`config.mk`:
```
export PLATFORM = ihp-sg13g2
export DESIGN_NAME = conv1_seq
export DESIGN_NICKNAME = d
export VERILOG_FILES = /design/src/rtl/conv1_seq_pkg.sv /design/src/rtl/conv1_img_buf.sv /design/src/rtl/conv1_seq.sv
export SDC_FILE = /design/constraint.sdc
export NUM_CORES = 1
export LEC_CHECK = 0
export BUFFER_PORTS_ARGS = -buffer_cell sg13g2_buf_1
export CAP_MARGIN = 15
export CORE_MARGIN = 20
export CORE_UTILIZATION = 30
export DETAILED_ROUTE_END_ITERATION = 12
export PLACE_DENSITY = 0.56
export SLEW_MARGIN = 30
export SYNTH_ARGS = -nofsm -noshare
export SYNTH_HDL_FRONTEND = slang
export SYNTH_SLANG_ARGS = --single-unit
```
`constraint.sdc`:
```
create_clock -name clk_i -period 3 [get_ports clk_i]
set_input_delay 0.6 -clock clk_i [delete_from_list [all_inputs] [get_ports clk_i]]
set_output_delay 0.6 -clock clk_i [all_outputs]
set_load 0.05 [all_outputs]
```
`src/rtl/conv1_seq_pkg.sv`:
```
// Shared definitions for the conv1 sequencer.
//   state_t   : sequencer FSM states (IDLE, LOAD, CLR, ACC, CAP, OUT)
//   KSIZE     : convolution kernel edge (3)
//   POOL      : max-pool window edge, also the pixel stride between windows (3)
//   NTAP      : kernel taps per window, also the number of pool lanes (9)
//   CMP_W     : width of the signed pooled result (6)
//   W_W       : width of one signed weight (8)
package conv1_seq_pkg;

    localparam int KSIZE = 3;
    localparam int POOL  = 3;
    localparam int NTAP  = 9;
    localparam int CMP_W = 6;
    localparam int W_W   = 8;

    typedef enum logic [2:0] {
        ST_IDLE = 3'd0,
        ST_LOAD = 3'd1,
        ST_CLR  = 3'd2,
        ST_ACC  = 3'd3,
        ST_CAP  = 3'd4,
        ST_OUT  = 3'd5
    } state_t;

endpackage

```
`src/rtl/conv1_img_buf.sv`:
```
// Binarized image buffer for the conv1 sequencer.
// Purpose: holds one IMG_H x IMG_W bit image written a row at a time and
// presents, for window (py,px) and kernel tap t, the 9 pool-lane pixels.
// Ports:
//   clk_i  : clock
//   we     : row write strobe
//   waddr  : row index to write
//   wdata  : row pixels, bit x = column x
//   py, px : pooling window coordinates
//   tap    : kernel tap index 0..8, (ky,kx) = (tap/3, tap%3)
//   lanes  : lanes[j] = img[3py+j/3+ky][3px+j%3+kx]
module conv1_img_buf
    import conv1_seq_pkg::*;
#(
    parameter int IMG_W = 8,
    parameter int IMG_H = 8,
    parameter int AW    = 3,
    parameter int PYW   = 2,
    parameter int PXW   = 2
) (
    input  logic             clk_i,
    input  logic             we,
    input  logic [AW-1:0]    waddr,
    input  logic [IMG_W-1:0] wdata,
    input  logic [PYW-1:0]   py,
    input  logic [PXW-1:0]   px,
    input  logic [3:0]       tap,
    output logic [NTAP-1:0]  lanes
);

    localparam int CW = $clog2(IMG_W);

    // Contents need no reset: every frame rewrites all rows before use.
    logic [IMG_W-1:0] mem [IMG_H];

    always_ff @(posedge clk_i) begin
        if (we) begin
            mem[waddr] <= wdata;
        end
    end

    logic [3:0] ky;
    logic [3:0] kx;

    always_comb begin
        ky = tap / 4'(KSIZE);
        kx = tap % 4'(KSIZE);
    end

    // One lane per pixel of the pool window; all lanes see the same tap.
    generate
        for (genvar gi = 0; gi < NTAP; gi++) begin : g_lane
            localparam int DY = gi / POOL;
            localparam int DX = gi % POOL;
            logic [AW-1:0] row;
            logic [CW-1:0] col;
            assign row       = AW'(POOL * int'(py) + DY + int'(ky));
            assign col       = CW'(POOL * int'(px) + DX + int'(kx));
            assign lanes[gi] = mem[row][col];
        end
    endgenerate

endmodule

```
`src/rtl/conv1_seq.sv`:
```
// Upstream sequencer for the binary conv1 (3x3 conv + 3x3 max-pool) datapath.
// Buffers one binarized image, holds the 9 conv weights, steps conv1 through
// CLR / 9 accumulate taps / capture for every pooling window, and streams the
// pooled 6-bit results out on a valid/ready port in raster order.
// Configuration macro: CONV1_SEQ_RELU_EN -- when defined, negative pooled
// results are clamped to zero at capture; otherwise they pass unmodified.
// Ports:
//   clk_i, rst            : clock, synchronous active-high reset
//   start, busy, done     : frame control / status (done = 1-cycle pulse)
//   row_valid/ready/data  : image row input, rows top to bottom
//   w_we, w_addr, w_data  : weight write port (IDLE only, addr 0..8)
//   conv_rst/we/and/sel   : conv1 control
//   conv_a, conv_w        : conv1 pixel lanes and packed weights
//   conv_cmp              : pooled result returned by conv1
//   out_valid/ready/data/last : result stream
module conv1_seq
    import conv1_seq_pkg::*;
#(
    parameter int IMG_W = 8,
    parameter int IMG_H = 8
) (
    input  logic                    clk_i,
    input  logic                    rst,
    input  logic                    start,
    output logic                    busy,
    output logic                    done,
    input  logic                    row_valid,
    output logic                    row_ready,
    input  logic [IMG_W-1:0]        row_data,
    input  logic                    w_we,
    input  logic [3:0]              w_addr,
    input  logic [W_W-1:0]          w_data,
    output logic                    conv_rst,
    output logic                    conv_we,
    output logic                    conv_and,
    output logic [3:0]              conv_sel,
    output logic [NTAP-1:0]         conv_a,
    output logic [NTAP*W_W-1:0]     conv_w,
    input  logic signed [CMP_W-1:0] conv_cmp,
    output logic                    out_valid,
    input  logic                    out_ready,
    output logic signed [CMP_W-1:0] out_data,
    output logic                    out_last
);

    localparam int PW  = (IMG_W - KSIZE + 1) / POOL;
    localparam int PH  = (IMG_H - KSIZE + 1) / POOL;
    localparam int AW  = $clog2(IMG_H);
    localparam int PYW = $clog2(PH + 1);
    localparam int PXW = $clog2(PW + 1);

    state_t                   state_reg;
    state_t                   state_next;
    logic [AW-1:0]            row_cnt_reg;
    logic [PYW-1:0]           py_reg;
    logic [PXW-1:0]           px_reg;
    logic [3:0]               tap_reg;
    logic signed [CMP_W-1:0]  out_data_reg;
    logic                     done_reg;
    logic [W_W-1:0]           w_regs [NTAP];
    logic [NTAP-1:0]          lanes;
    logic                     row_beat;
    logic                     row_last;
    logic                     win_last;

    assign row_beat = row_valid && (state_reg == ST_LOAD);
    assign row_last = (row_cnt_reg == AW'(IMG_H - 1));
    assign win_last = (py_reg == PYW'(PH - 1)) && (px_reg == PXW'(PW - 1));

    conv1_img_buf #(
        .IMG_W (IMG_W),
        .IMG_H (IMG_H),
        .AW    (AW),
        .PYW   (PYW),
        .PXW   (PXW)
    ) u_img_buf (
        .clk_i (clk_i),
        .we    (row_beat),
        .waddr (row_cnt_reg),
        .wdata (row_data),
        .py    (py_reg),
        .px    (px_reg),
        .tap   (tap_reg),
        .lanes (lanes)
    );

    // ---------------- FSM: state register ----------------
    always_ff @(posedge clk_i) begin
        if (rst) begin
            state_reg <= ST_IDLE;
        end else begin
            state_reg <= state_next;
        end
    end

    // ---------------- FSM: next state ----------------
    always_comb begin
        state_next = state_reg;
        case (state_reg)
            ST_IDLE: if (start)                 state_next = ST_LOAD;
            ST_LOAD: if (row_beat && row_last)  state_next = ST_CLR;
            ST_CLR:                             state_next = ST_ACC;
            ST_ACC:  if (tap_reg == 4'(NTAP - 1)) state_next = ST_CAP;
            ST_CAP:                             state_next = ST_OUT;
            ST_OUT:  if (out_ready)             state_next = win_last ? ST_IDLE : ST_CLR;
            default:                            state_next = ST_IDLE;
        endcase
    end

    // ---------------- FSM: outputs ----------------
    // conv1's accumulators are also cleared while rst is held.
    always_comb begin
        busy      = 1'b1;
        row_ready = 1'b0;
        conv_rst  = rst;
        conv_we   = 1'b1;
        conv_and  = 1'b0;
        conv_sel  = '0;
        conv_a    = '0;
        out_valid = 1'b0;
        out_last  = 1'b0;
        case (state_reg)
            ST_IDLE: busy = 1'b0;
            ST_LOAD: row_ready = 1'b1;
            ST_CLR:  conv_rst = 1'b1;
            ST_ACC: begin
                conv_we  = 1'b0;
                conv_sel = tap_reg;
                conv_a   = lanes;
            end
            ST_CAP:  conv_and = 1'b1;
            ST_OUT: begin
                out_valid = 1'b1;
                out_last  = win_last;
            end
            default: ;
        endcase
    end

    // ---------------- counters and result capture ----------------
    always_ff @(posedge clk_i) begin
        if (rst) begin
            row_cnt_reg  <= '0;
            py_reg       <= '0;
            px_reg       <= '0;
            tap_reg      <= '0;
            out_data_reg <= '0;
            done_reg     <= 1'b0;
        end else begin
            done_reg <= 1'b0;
            case (state_reg)
                ST_IDLE: begin
                    row_cnt_reg <= '0;
                    py_reg      <= '0;
                    px_reg      <= '0;
                    tap_reg     <= '0;
                end
                ST_LOAD: if (row_beat) row_cnt_reg <= row_cnt_reg + 1'b1;
                ST_ACC:  tap_reg <= (tap_reg == 4'(NTAP - 1)) ? 4'd0 : tap_reg + 4'd1;
                ST_CAP: begin
`ifdef CONV1_SEQ_RELU_EN
                    out_data_reg <= conv_cmp[CMP_W-1] ? '0 : conv_cmp;
`else
                    out_data_reg <= conv_cmp;
`endif
                end
                ST_OUT: begin
                    if (out_ready) begin
                        if (win_last) begin
                            done_reg <= 1'b1;
                            py_reg   <= '0;
                            px_reg   <= '0;
                        end else if (px_reg == PXW'(PW - 1)) begin
                            px_reg <= '0;
                            py_reg <= py_reg + 1'b1;
                        end else begin
                            px_reg <= px_reg + 1'b1;
                        end
                    end
                end
                default: ;
            endcase
        end
    end

    assign out_data = out_data_reg;
    assign done     = done_reg;

    // ---------------- weights ----------------
    always_ff @(posedge clk_i) begin
        if (rst) begin
            for (int k = 0; k < NTAP; k++) begin
                w_regs[k] <= '0;
            end
        end else if (w_we && (state_reg == ST_IDLE) && (w_addr < 4'(NTAP))) begin
            w_regs[w_addr] <= w_data;
        end
    end

    generate
        for (genvar gi = 0; gi < NTAP; gi++) begin : g_wpack
            assign conv_w[gi*W_W +: W_W] = w_regs[gi];
        end
    endgenerate

endmodule
```
==> flow_metrics.tcl, run 1 <==
set metrics [dict create \
    status "finished with violations" \
    violations "fanout limit, setup timing" \
    placed_cell_area_mm2 0.0222 \
    io_buffers 130 \
    grt_pass1_wl_mm 80.5 \
    track_usage 0.0790 \
    h-tree-depth 5 \
    routedWlPerCell_um 31.9 \
    cts_buffers 49 \
    area_delta_synth_final_pct 28.2 \
    endpoint_kind "output port" \
    mostFrequentLayoutCells "270 x buf_1, 157 x tiehi, 151 x dfrbpq_1" \
    rsz0062_at_grt "yes" \
    max_clock_freq_mhz 331 \
    yosysTopAreaCellShare 0.386 \
    synth-simple-area-share 0.218 \
    antenna_found_initial 0 \
    path_class "reg -> out" \
    finalCritPeriodShare 1.01 \
    synth_comb_area_leader "simple AND/OR/NAND/NOR gates" \
    drt_first_iter_violations 836 \
    ios 131 \
    finalCriticalPeriod_ps 3020 \
    cts_hold_buf 0 \
    hold_path_class "reg -> reg" \
    hold_violations 0 \
    setup_viol 2 \
    synth_cells 1278 \
    num_tap_cells 0 \
    cp-startpoint "tap_reg[1]" \
    yosys.area.top_type "dfrbpq_1" \
    finalWeightedCongestion 0.542 \
    dieWidth_um 298 \
    crit_fanout 7 \
    largest_register_ffs 72 \
    synth_cell_types 37 \
    vdd_drop_max_mv 9.31 \
    finalWirelength_mm 55.0 \
    cts.sinks 157 \
    grt_max_degree 17 \
    core-area_mm2 0.0652 \
    fin_area_mm2 0.0256 \
    tightest_slew_ps 685 \
    clk_pin_slew_ps 30 \
    row_count 67 \
    num_antenna_cells 0 \
    cp-start-kind "flop" \
    r2r-start "state_reg[0]" \
    grt_pass1_vias 10791 \
    drive_gt1_frac 0.155 \
    powerDensity_mw_per_mm2 243 \
    die_area_mm2 0.0887 \
    slew_violations 0 \
    synth_xor_area_frac 0.0109 \
    dieHeight_um 298 \
    muxShareOfSynthArea 0.156 \
    initial_core_util 0.306 \
    final_common_cell "buf_1" \
    synthesis.area_mm2 0.0199 \
    num_vias 10900 \
    power_mw 6.21 \
    overflow 0 \
    maxSlewHeadroom 0.727 \
    skew_ps 13.8 \
    p_leak_nw 2620 \
    drcViolationCount 0 \
    hp-start "out_data[2]" \
    tritoncts "done" \
    setup_ws_ps -23.8 \
    fin_util 0.392 \
    dpl.hpwl_mm 41.4 \
    vias_per_cell 6.32 \
    clock_latency_ps 390 \
    ys_seq_elements 157 \
    yosys_warnings 1 \
    yosys-top-cells-area "dfrbpq_1 39%, mux2_1 13%, a21oi_1 4.6%" \
    drv_cap 0 \
    cts_max_path_buffers 3 \
    fin_nets 1756 \
    syn_avg_cell_area_um2 15.6 \
    cp_data_required_time_ps 2400 \
    synth-compound-area-share 0.141 \
    postRouteAntennaNets 0 \
    synthFlopType "dfrbpq_1" \
    dr.pass1.iters 5 \
    drv_fanout 1 \
    holdWs_ps 295 \
    seq_area_frac_synth 0.386 \
    root_buffer "buf_8" \
    cp.arrival_ps 2420 \
]
-- final timing paths --
check                                      endpoint  slack (ps)  depth (start not counted)
worst max register to register  u_img_buf.mem[5][3]         970                          8
worst max-delay path                      conv_a[0]         -20                         14
worst min register to register          out_data[2]         290                          2
worst min-delay path                    out_data[2]         290                          2
-- power breakdown --
group,internal [mW],switching (mW)
sequential,2.97,0.0883
clock,1.59,0.789
combinational,0.347,0.427
-- what timing repair did --
item,in CTS,in global routing
gates cloned,0,0
setup endpoints to repair,9,9
gates resized for setup,75,115
setup buffers,38,53
pin swaps,22,70
-- metal layers --
layer | wire, µm | global-route usage
Metal4 | 3260 | 0.00327
Metal3 | 24700 | 0.129
Metal5 | 81 | 0
Metal2 | 27000 | 0.190
-- cells by family after synthesis --
group                  Yosys count
XOR/XNOR                        15
AO/OA/AOI/OAI                  271
buffers and inverters          207
flip-flops                     157
AND/OR/NAND/NOR                473
other                            1
multiplexers                   154
-- per-stage QoR --
step | TNS (ps) | std cells | setup slack (ps)
after floorplan | 0 | 1434 | 535
after global placement | 0 | 1589 | 161
after detailed placement | 0 | 1589 | 170
after CTS | -4.66 | 1679 | -4.66
after global routing | -996 | 1725 | -146
final | -38.8 | 1725 | -23.8
-- layout make-up --
type / instances / area (µm²)
repair buffers: 379 / 3870
flip-flops and latches: 157 / 7700
fillers: 4091 / 39600
clock buffers: 49 / 1500
multi-input cells: 913 / 10900
clock inverters: 3 / 16.3
tie cells: 157 / 1140
inverters: 67 / 381
-- cells in the mapped netlist (45+ instances only) --
cell,number
buf_1,71
o21ai_1,70
nor3_1,45
nand3_1,51
nand2_1,79
nor2_1,69
buf_2,48
mux2_1,138
nor2b_1,77
inv_1,63
dfrbpq_1,157
a21oi_1,101
-- critical path, stage by stage, from the launching register on --
cell      delay (ps)
dfrbpq_2         220
buf_8             90
buf_1             70
a21o_1           110
o21ai_1           70
a21oi_1          160
buf_2            170
buf_2            140
mux2_1           170
nor2_1           170
nor4_2            80
or4_1            200
mux4_1           200
and2_2           110
buf_8             90
Note: power is estimated with default switching activity, not from simulation.
==> run 2: changes to the inputs <==
Settings changed: ABC_AREA set to 1, MAX_ROUTING_LAYER set to Metal4, PLACE_DENSITY 0.56 to 0.57.
==> run 2 against run 1 <==
  * The run ends with fanout limit unresolved
  * Combinational power grew to 2.6 times the previous value
  * Critical path depth grew 5
  * Synthesized cell count shrank 10%
  * Die area shrank 17%
  * Highest routed layer is now Metal4
  * Clock power shrank 3%
==> flow_metrics.tcl, run 2 <==
set metrics [dict create \
    synthesis.area_mm2 0.0161 \
    setup_viol 0 \
    cts_max_path_buffers 3 \
    worstPathCellList "inv_8 -> nand2_2 -> nand3_1 -> nand2_2 -> nand2_2 -> nand3_1 -> buf_2 -> nand2_2 -> buf_8 -> buf_2 -> o21ai_1 -> nand2_1 -> nand3_1 -> nand2_2 -> mux2_1 -> nand2_1 -> nand3_1 -> a21oi_1 -> buf_8" \
    finalWeightedCongestion 0.697 \
    violations "fanout limit" \
    num_vias 8644 \
    finalWirelength_mm 38.8 \
    grt_pass1_wl_mm 57.1 \
    clock_latency_ps 370 \
    synth_cells 1148 \
    io_buffers 130 \
    ys_seq_elements 157 \
    endpoint_kind "output port" \
    synthFlopType "dfrbpq_1" \
    tightest_slew_ps 470 \
    metal3_usage 0.121 \
    hold_violations 0 \
    hp-start "out_data[2]" \
    antenna_found_initial 0 \
    dp_slack_ps 200 \
    r2r-start "tap_reg[2]" \
    slew_violations 0 \
    yosysTopAreaCellShare 0.479 \
    finalCriticalPeriod_ps 2950 \
    drcViolationCount 0 \
    yosys.area.top_type "dfrbpq_1" \
    row_count 60 \
    max_clock_freq_mhz 339 \
    die_area_mm2 0.0737 \
    drive_gt1_frac 0.0965 \
    drt_first_iter_violations 364 \
    fin_nets 1616 \
    rsz0062_at_grt "yes" \
    holdWs_ps 284 \
    seq_area_frac_synth 0.479 \
    synthMostInstantiatedCell "nand2_1" \
    core-area_mm2 0.0524 \
    global_route.usage.metal2 0.147 \
    setup_ws_ps 50.5 \
    synth-compound-area-share 0.150 \
    skew_ps 12.6 \
    tritoncts "done" \
    synth-simple-area-share 0.276 \
    area_delta_synth_final_pct 28.5 \
    drv_cap 0 \
    syn_avg_cell_area_um2 14.0 \
    drv_fanout 1 \
    cts.sinks 157 \
    h-tree-depth 5 \
    dieWidth_um 271 \
    largest_register_ffs 72 \
    vdd_drop_max_mv 8.92 \
    p_leak_nw 2070 \
    root_buffer "buf_8" \
    cp.arrival_ps 2350 \
    cts_buffers 49 \
    synth_cell_types 34 \
    overflow 0 \
    crit_fanout 7 \
    vias_per_cell 5.45 \
    postRouteAntennaNets 0 \
    routedWlPerCell_um 24.5 \
    final_common_cell "nand2_1" \
    ios 131 \
    path_class "reg -> out" \
    status "finished with violations" \
    muxShareOfSynthArea 0.00576 \
    grt_busiest_layer "Metal2" \
    maxSlewHeadroom 0.813 \
    num_tap_cells 0 \
    grt_pass1_vias 8602 \
    synth_comb_area_leader "simple AND/OR/NAND/NOR gates" \
    cp-start-kind "flop" \
    initial_core_util 0.307 \
    cp-startpoint "tap_reg[3]" \
    grt_max_degree 17 \
    mostFrequentLayoutCells "303 x nand2_1, 234 x buf_1, 184 x o21ai_1" \
    dpl.hpwl_mm 29.6 \
    powerDensity_mw_per_mm2 366 \
    critPathMaxStageDelay_ps 240 \
    cp_data_required_time_ps 2400 \
    final.setup.tns_ps 0 \
    yosys-top-cells-area "dfrbpq_1 48%, nand2_1 14%, o21ai_1 10%" \
    finalCritPeriodShare 0.983 \
    grt_util_metal4 0 \
    dr.pass1.iters 5 \
    num_antenna_cells 0 \
    synth_xor_area_frac 0.00994 \
    track_usage 0.0921 \
    cp_slowest_cell "dfrbpq_2" \
    hold_path_class "reg -> reg" \
    synth_common_cells "309 x nand2_1, 184 x o21ai_1, 157 x dfrbpq_1" \
    clk_pin_slew_ps 30 \
    cts_hold_buf 0 \
    yosys_warnings 1 \
    dieHeight_um 271 \
    path_common_cell "nand2_2" \
]
-- run 2: cell count changes after synthesis, moves of 24 or more --
cell and delta:
nand2_1 +230, mux2_1 -134, o21ai_1 +114, nor2b_1 -68
nand3_1 +61, buf_1 -48, a21oi_1 -39, buf_2 -38
nor3_1 -34, a221oi_1 -32, inv_1 +31, a22oi_1 -30
nor4_1 -26, a21o_1 -24
-- run 2: path summary, 6_finish.rpt --
kind,end,slack [ps],cells past startpoint
hold reg to reg,out_data[2],280,2
setup reg to reg,tap_reg[2],60,36
hold / removal,out_data[2],280,2
setup / recovery,conv_a[8],50,19
-- run 2: where the power goes --
part / switching, mW / internal [mW]
logic: 1.32 / 0.704
registers: 0.0926 / 3.11
clock network: 0.731 / 1.58
-- run 2: cells by family after synthesis --
group	count (synthesis)
AOI/OAI and AO/OA	261
other	1
and+or+nand+nor	555
DFF	157
xor gates and xnor gates	11
buffers and inverters	158
muxes	5
-- run 2: layout make-up --
cell class                      instances  area, µm²
Multi-Input combinational cell        832       7190
Fill cell                            3373      31700
Sequential cell                       157       7700
Clock inverter                          3       16.3
Timing Repair Buffer                  282       2470
Clock buffer                           49       1500
Tie cell                              157       1140
Inverter                              105        617
-- run 2: timing repair --
item,in CTS,in global routing
setup buffers,14,58
setup endpoints to repair,9,9
resized for setup,18,53
pin swaps,10,29
-- run 2: critical path, delay by kind of cell, from the launching register on --
kind            cells  cell delay (ps)
compound gates      2              310
buf+inv             5              490
flops               1              240
mux                 1              130
simple gates       11              810
-- run 2: through the flow --
step,power (mW),utilization,instances,instance area [µm²]
2_1_floorplan,4.63,-,1304,17200
6_report,7.55,0.394,1585,20600
3_3_place_gp,5.08,0.349,1462,18300
5_1_grt,7.96,0.394,1585,20600
4_1_cts,7.47,0.381,1528,19900
3_5_place_dp,5.10,0.349,1462,18300
-- run 2: layer usage --
layer / up-vias / routed length [µm]
Metal5: - / 0
Metal4: 0 / 960
Metal3: 149 / 19300
Metal2: 3893 / 18600
Metal1: 4602 / -
==> run 3: changes to the inputs <==
Clock period 3 ns to 3.6 ns, I/O delays scaled along.
==> run 3 against run 2 <==
  * The flow still finishes with violations (fanout limit)
  * Global-route usage is 0.16 points higher
  * Worst setup slack gained 240 ps
  * Flip-flop and latch count is the same
  * Non-clock buffer count shrank 65
  * Clock-buffer cell count stayed put
  * Power down 19%
  * Clock power decreased by 16%
  * Hold slack hardly changed
  * Sequential power decreased by 17%
  * Cell area shrank 4.8%
  * Largest cell class unchanged
==> flow_metrics.tcl, run 3 (synthesis results as in run 2) <==
set metrics [dict create \
    status "finished with violations" \
    violations "fanout limit" \
    power_mw 6.15 \
    cp-start-kind "flop" \
    row_count 60 \
    hold_path_class "reg -> reg" \
    root_buffer "buf_8" \
    max_clock_freq_mhz 303 \
    cp_slowest_cell "dfrbpq_1" \
    routedWlPerCell_um 24.9 \
    grt_pass1_vias 8689 \
    dr.pass1.iters 4 \
    slew_violations 0 \
    drcViolationCount 0 \
    clk_pin_slew_ps 30 \
    drv_cap 0 \
    dpl.hpwl_mm 29.8 \
    maxSlewHeadroom 0.848 \
    grt_max_degree 17 \
    powerDensity_mw_per_mm2 313 \
    num_tap_cells 0 \
    finalCritPeriodShare 0.918 \
    core-area_mm2 0.0524 \
    cts_max_path_buffers 3 \
    cts_buffers 49 \
    crit_fanout 8 \
    p_leak_nw 2120 \
    path_class "reg -> out" \
    final_common_cell "nand2_1" \
    die_area_mm2 0.0737 \
    setup_viol 0 \
    path_common_cell "buf_2" \
    num_vias 8428 \
    cp_data_required_time_ps 2880 \
    tightest_slew_ps 380 \
    cp.arrival_ps 2580 \
    finalWirelength_mm 37.8 \
    finalCriticalPeriod_ps 3300 \
    mostFrequentLayoutCells "308 x nand2_1, 208 x buf_1, 184 x o21ai_1" \
    largest_register_ffs 72 \
    area_delta_synth_final_pct 22.3 \
    cts.sinks 157 \
    worstPathCellList "nand2_2 -> o21ai_1 -> nand2_2 -> nor2b_2 -> inv_2 -> xnor2_1 -> buf_2 -> buf_1 -> buf_2 -> a21oi_1 -> o21ai_1 -> nand2_1 -> mux2_1 -> nand2_1 -> nand3_1 -> a21oi_1 -> buf_2" \
    final.setup.tns_ps 0 \
    num_antenna_cells 0 \
    postRouteAntennaNets 0 \
    h-tree-depth 5 \
    holdWs_ps 284 \
    vias_per_cell 5.54 \
    fin_util 0.375 \
    overflow 0 \
    fin_nets 1551 \
    rsz0062_at_grt "no" \
    vdd_drop_max_mv 4.45 \
    skew_ps 10.7 \
    io_buffers 130 \
    dieHeight_um 271 \
    antenna_found_initial 0 \
    tritoncts "done" \
    drive_gt1_frac 0.0599 \
    drt_first_iter_violations 332 \
    track_usage 0.0937 \
    finalWeightedCongestion 0.701 \
    clock_latency_ps 380 \
    endpoint_kind "output port" \
    initial_core_util 0.307 \
    drv_fanout 1 \
    hold_violations 0 \
    grt_pass1_wl_mm 57.6 \
    ios 131 \
    dieWidth_um 271 \
    critPathMaxStageDelay_ps 230 \
]
-- run 3: final timing paths --
kind                            cells after the start  slack, ps    startpoint                  end
worst max-delay path                               17        300    tap_reg[2]            conv_a[8]
worst min-delay path                                2        280   out_data[2]          out_data[2]
worst max register to register                      8       1890  state_reg[0]  u_img_buf.mem[6][1]
worst min register to register                      2        280   out_data[2]          out_data[2]
-- run 3: cell type report --
type	count	area (µm²)
Clock buffer	49	1500
Timing Repair Buffer	217	1590
Fill cell	3405	32700
Sequential cell	157	7690
Tie cell	157	1140
Clock inverter	3	16.3
Inverter	105	617
Multi-Input combinational cell	832	7100
-- run 3: power by group --
group / switching, mW / internal [mW]
sequential: 0.0804 / 2.59
combinational: 1.04 / 0.492
clock: 0.621 / 1.32
-- run 3: layer usage --
| layer | vias up | global-route usage | wire [µm] |
|---|---|---|---|
| Metal4 | 0 | 0 | 727 |
| Metal2 | 3809 | 0.153 | 18100 |
| Metal5 | - | - | 0 |
| Metal3 | 145 | 0.121 | 19000 |
| Metal1 | 4474 | - | - |
-- run 3: critical path: cells and delay by family (launching register included) --
kind / cells / cell delay, ps
buf+inv: 5 / 700
compound gates: 4 / 370
simple gates: 6 / 550
flops: 1 / 230
mux: 1 / 150
xor+xnor: 1 / 210
-- run 3: repair_timing --
action | in CTS | in global routing
resized for setup | 0 | 7
hold buffers | 0 | 0
endpoints found under the hold margin | 0 | 0
setup endpoints to repair | 0 | 9
setup buffers | 0 | 10
-- run 3: stage by stage --
| step | setup WS [ps] | area (µm²) | instances |
|---|---|---|---|
| 4_1_cts | 45.4 | 19600 | 1510 |
| 6_report | 295 | 19700 | 1520 |
| 5_1_grt | 14.4 | 19700 | 1520 |
| 3_3_place_gp | 555 | 18000 | 1458 |
| 2_1_floorplan | 959 | 17200 | 1304 |
| 3_5_place_dp | 470 | 18000 | 1458 |
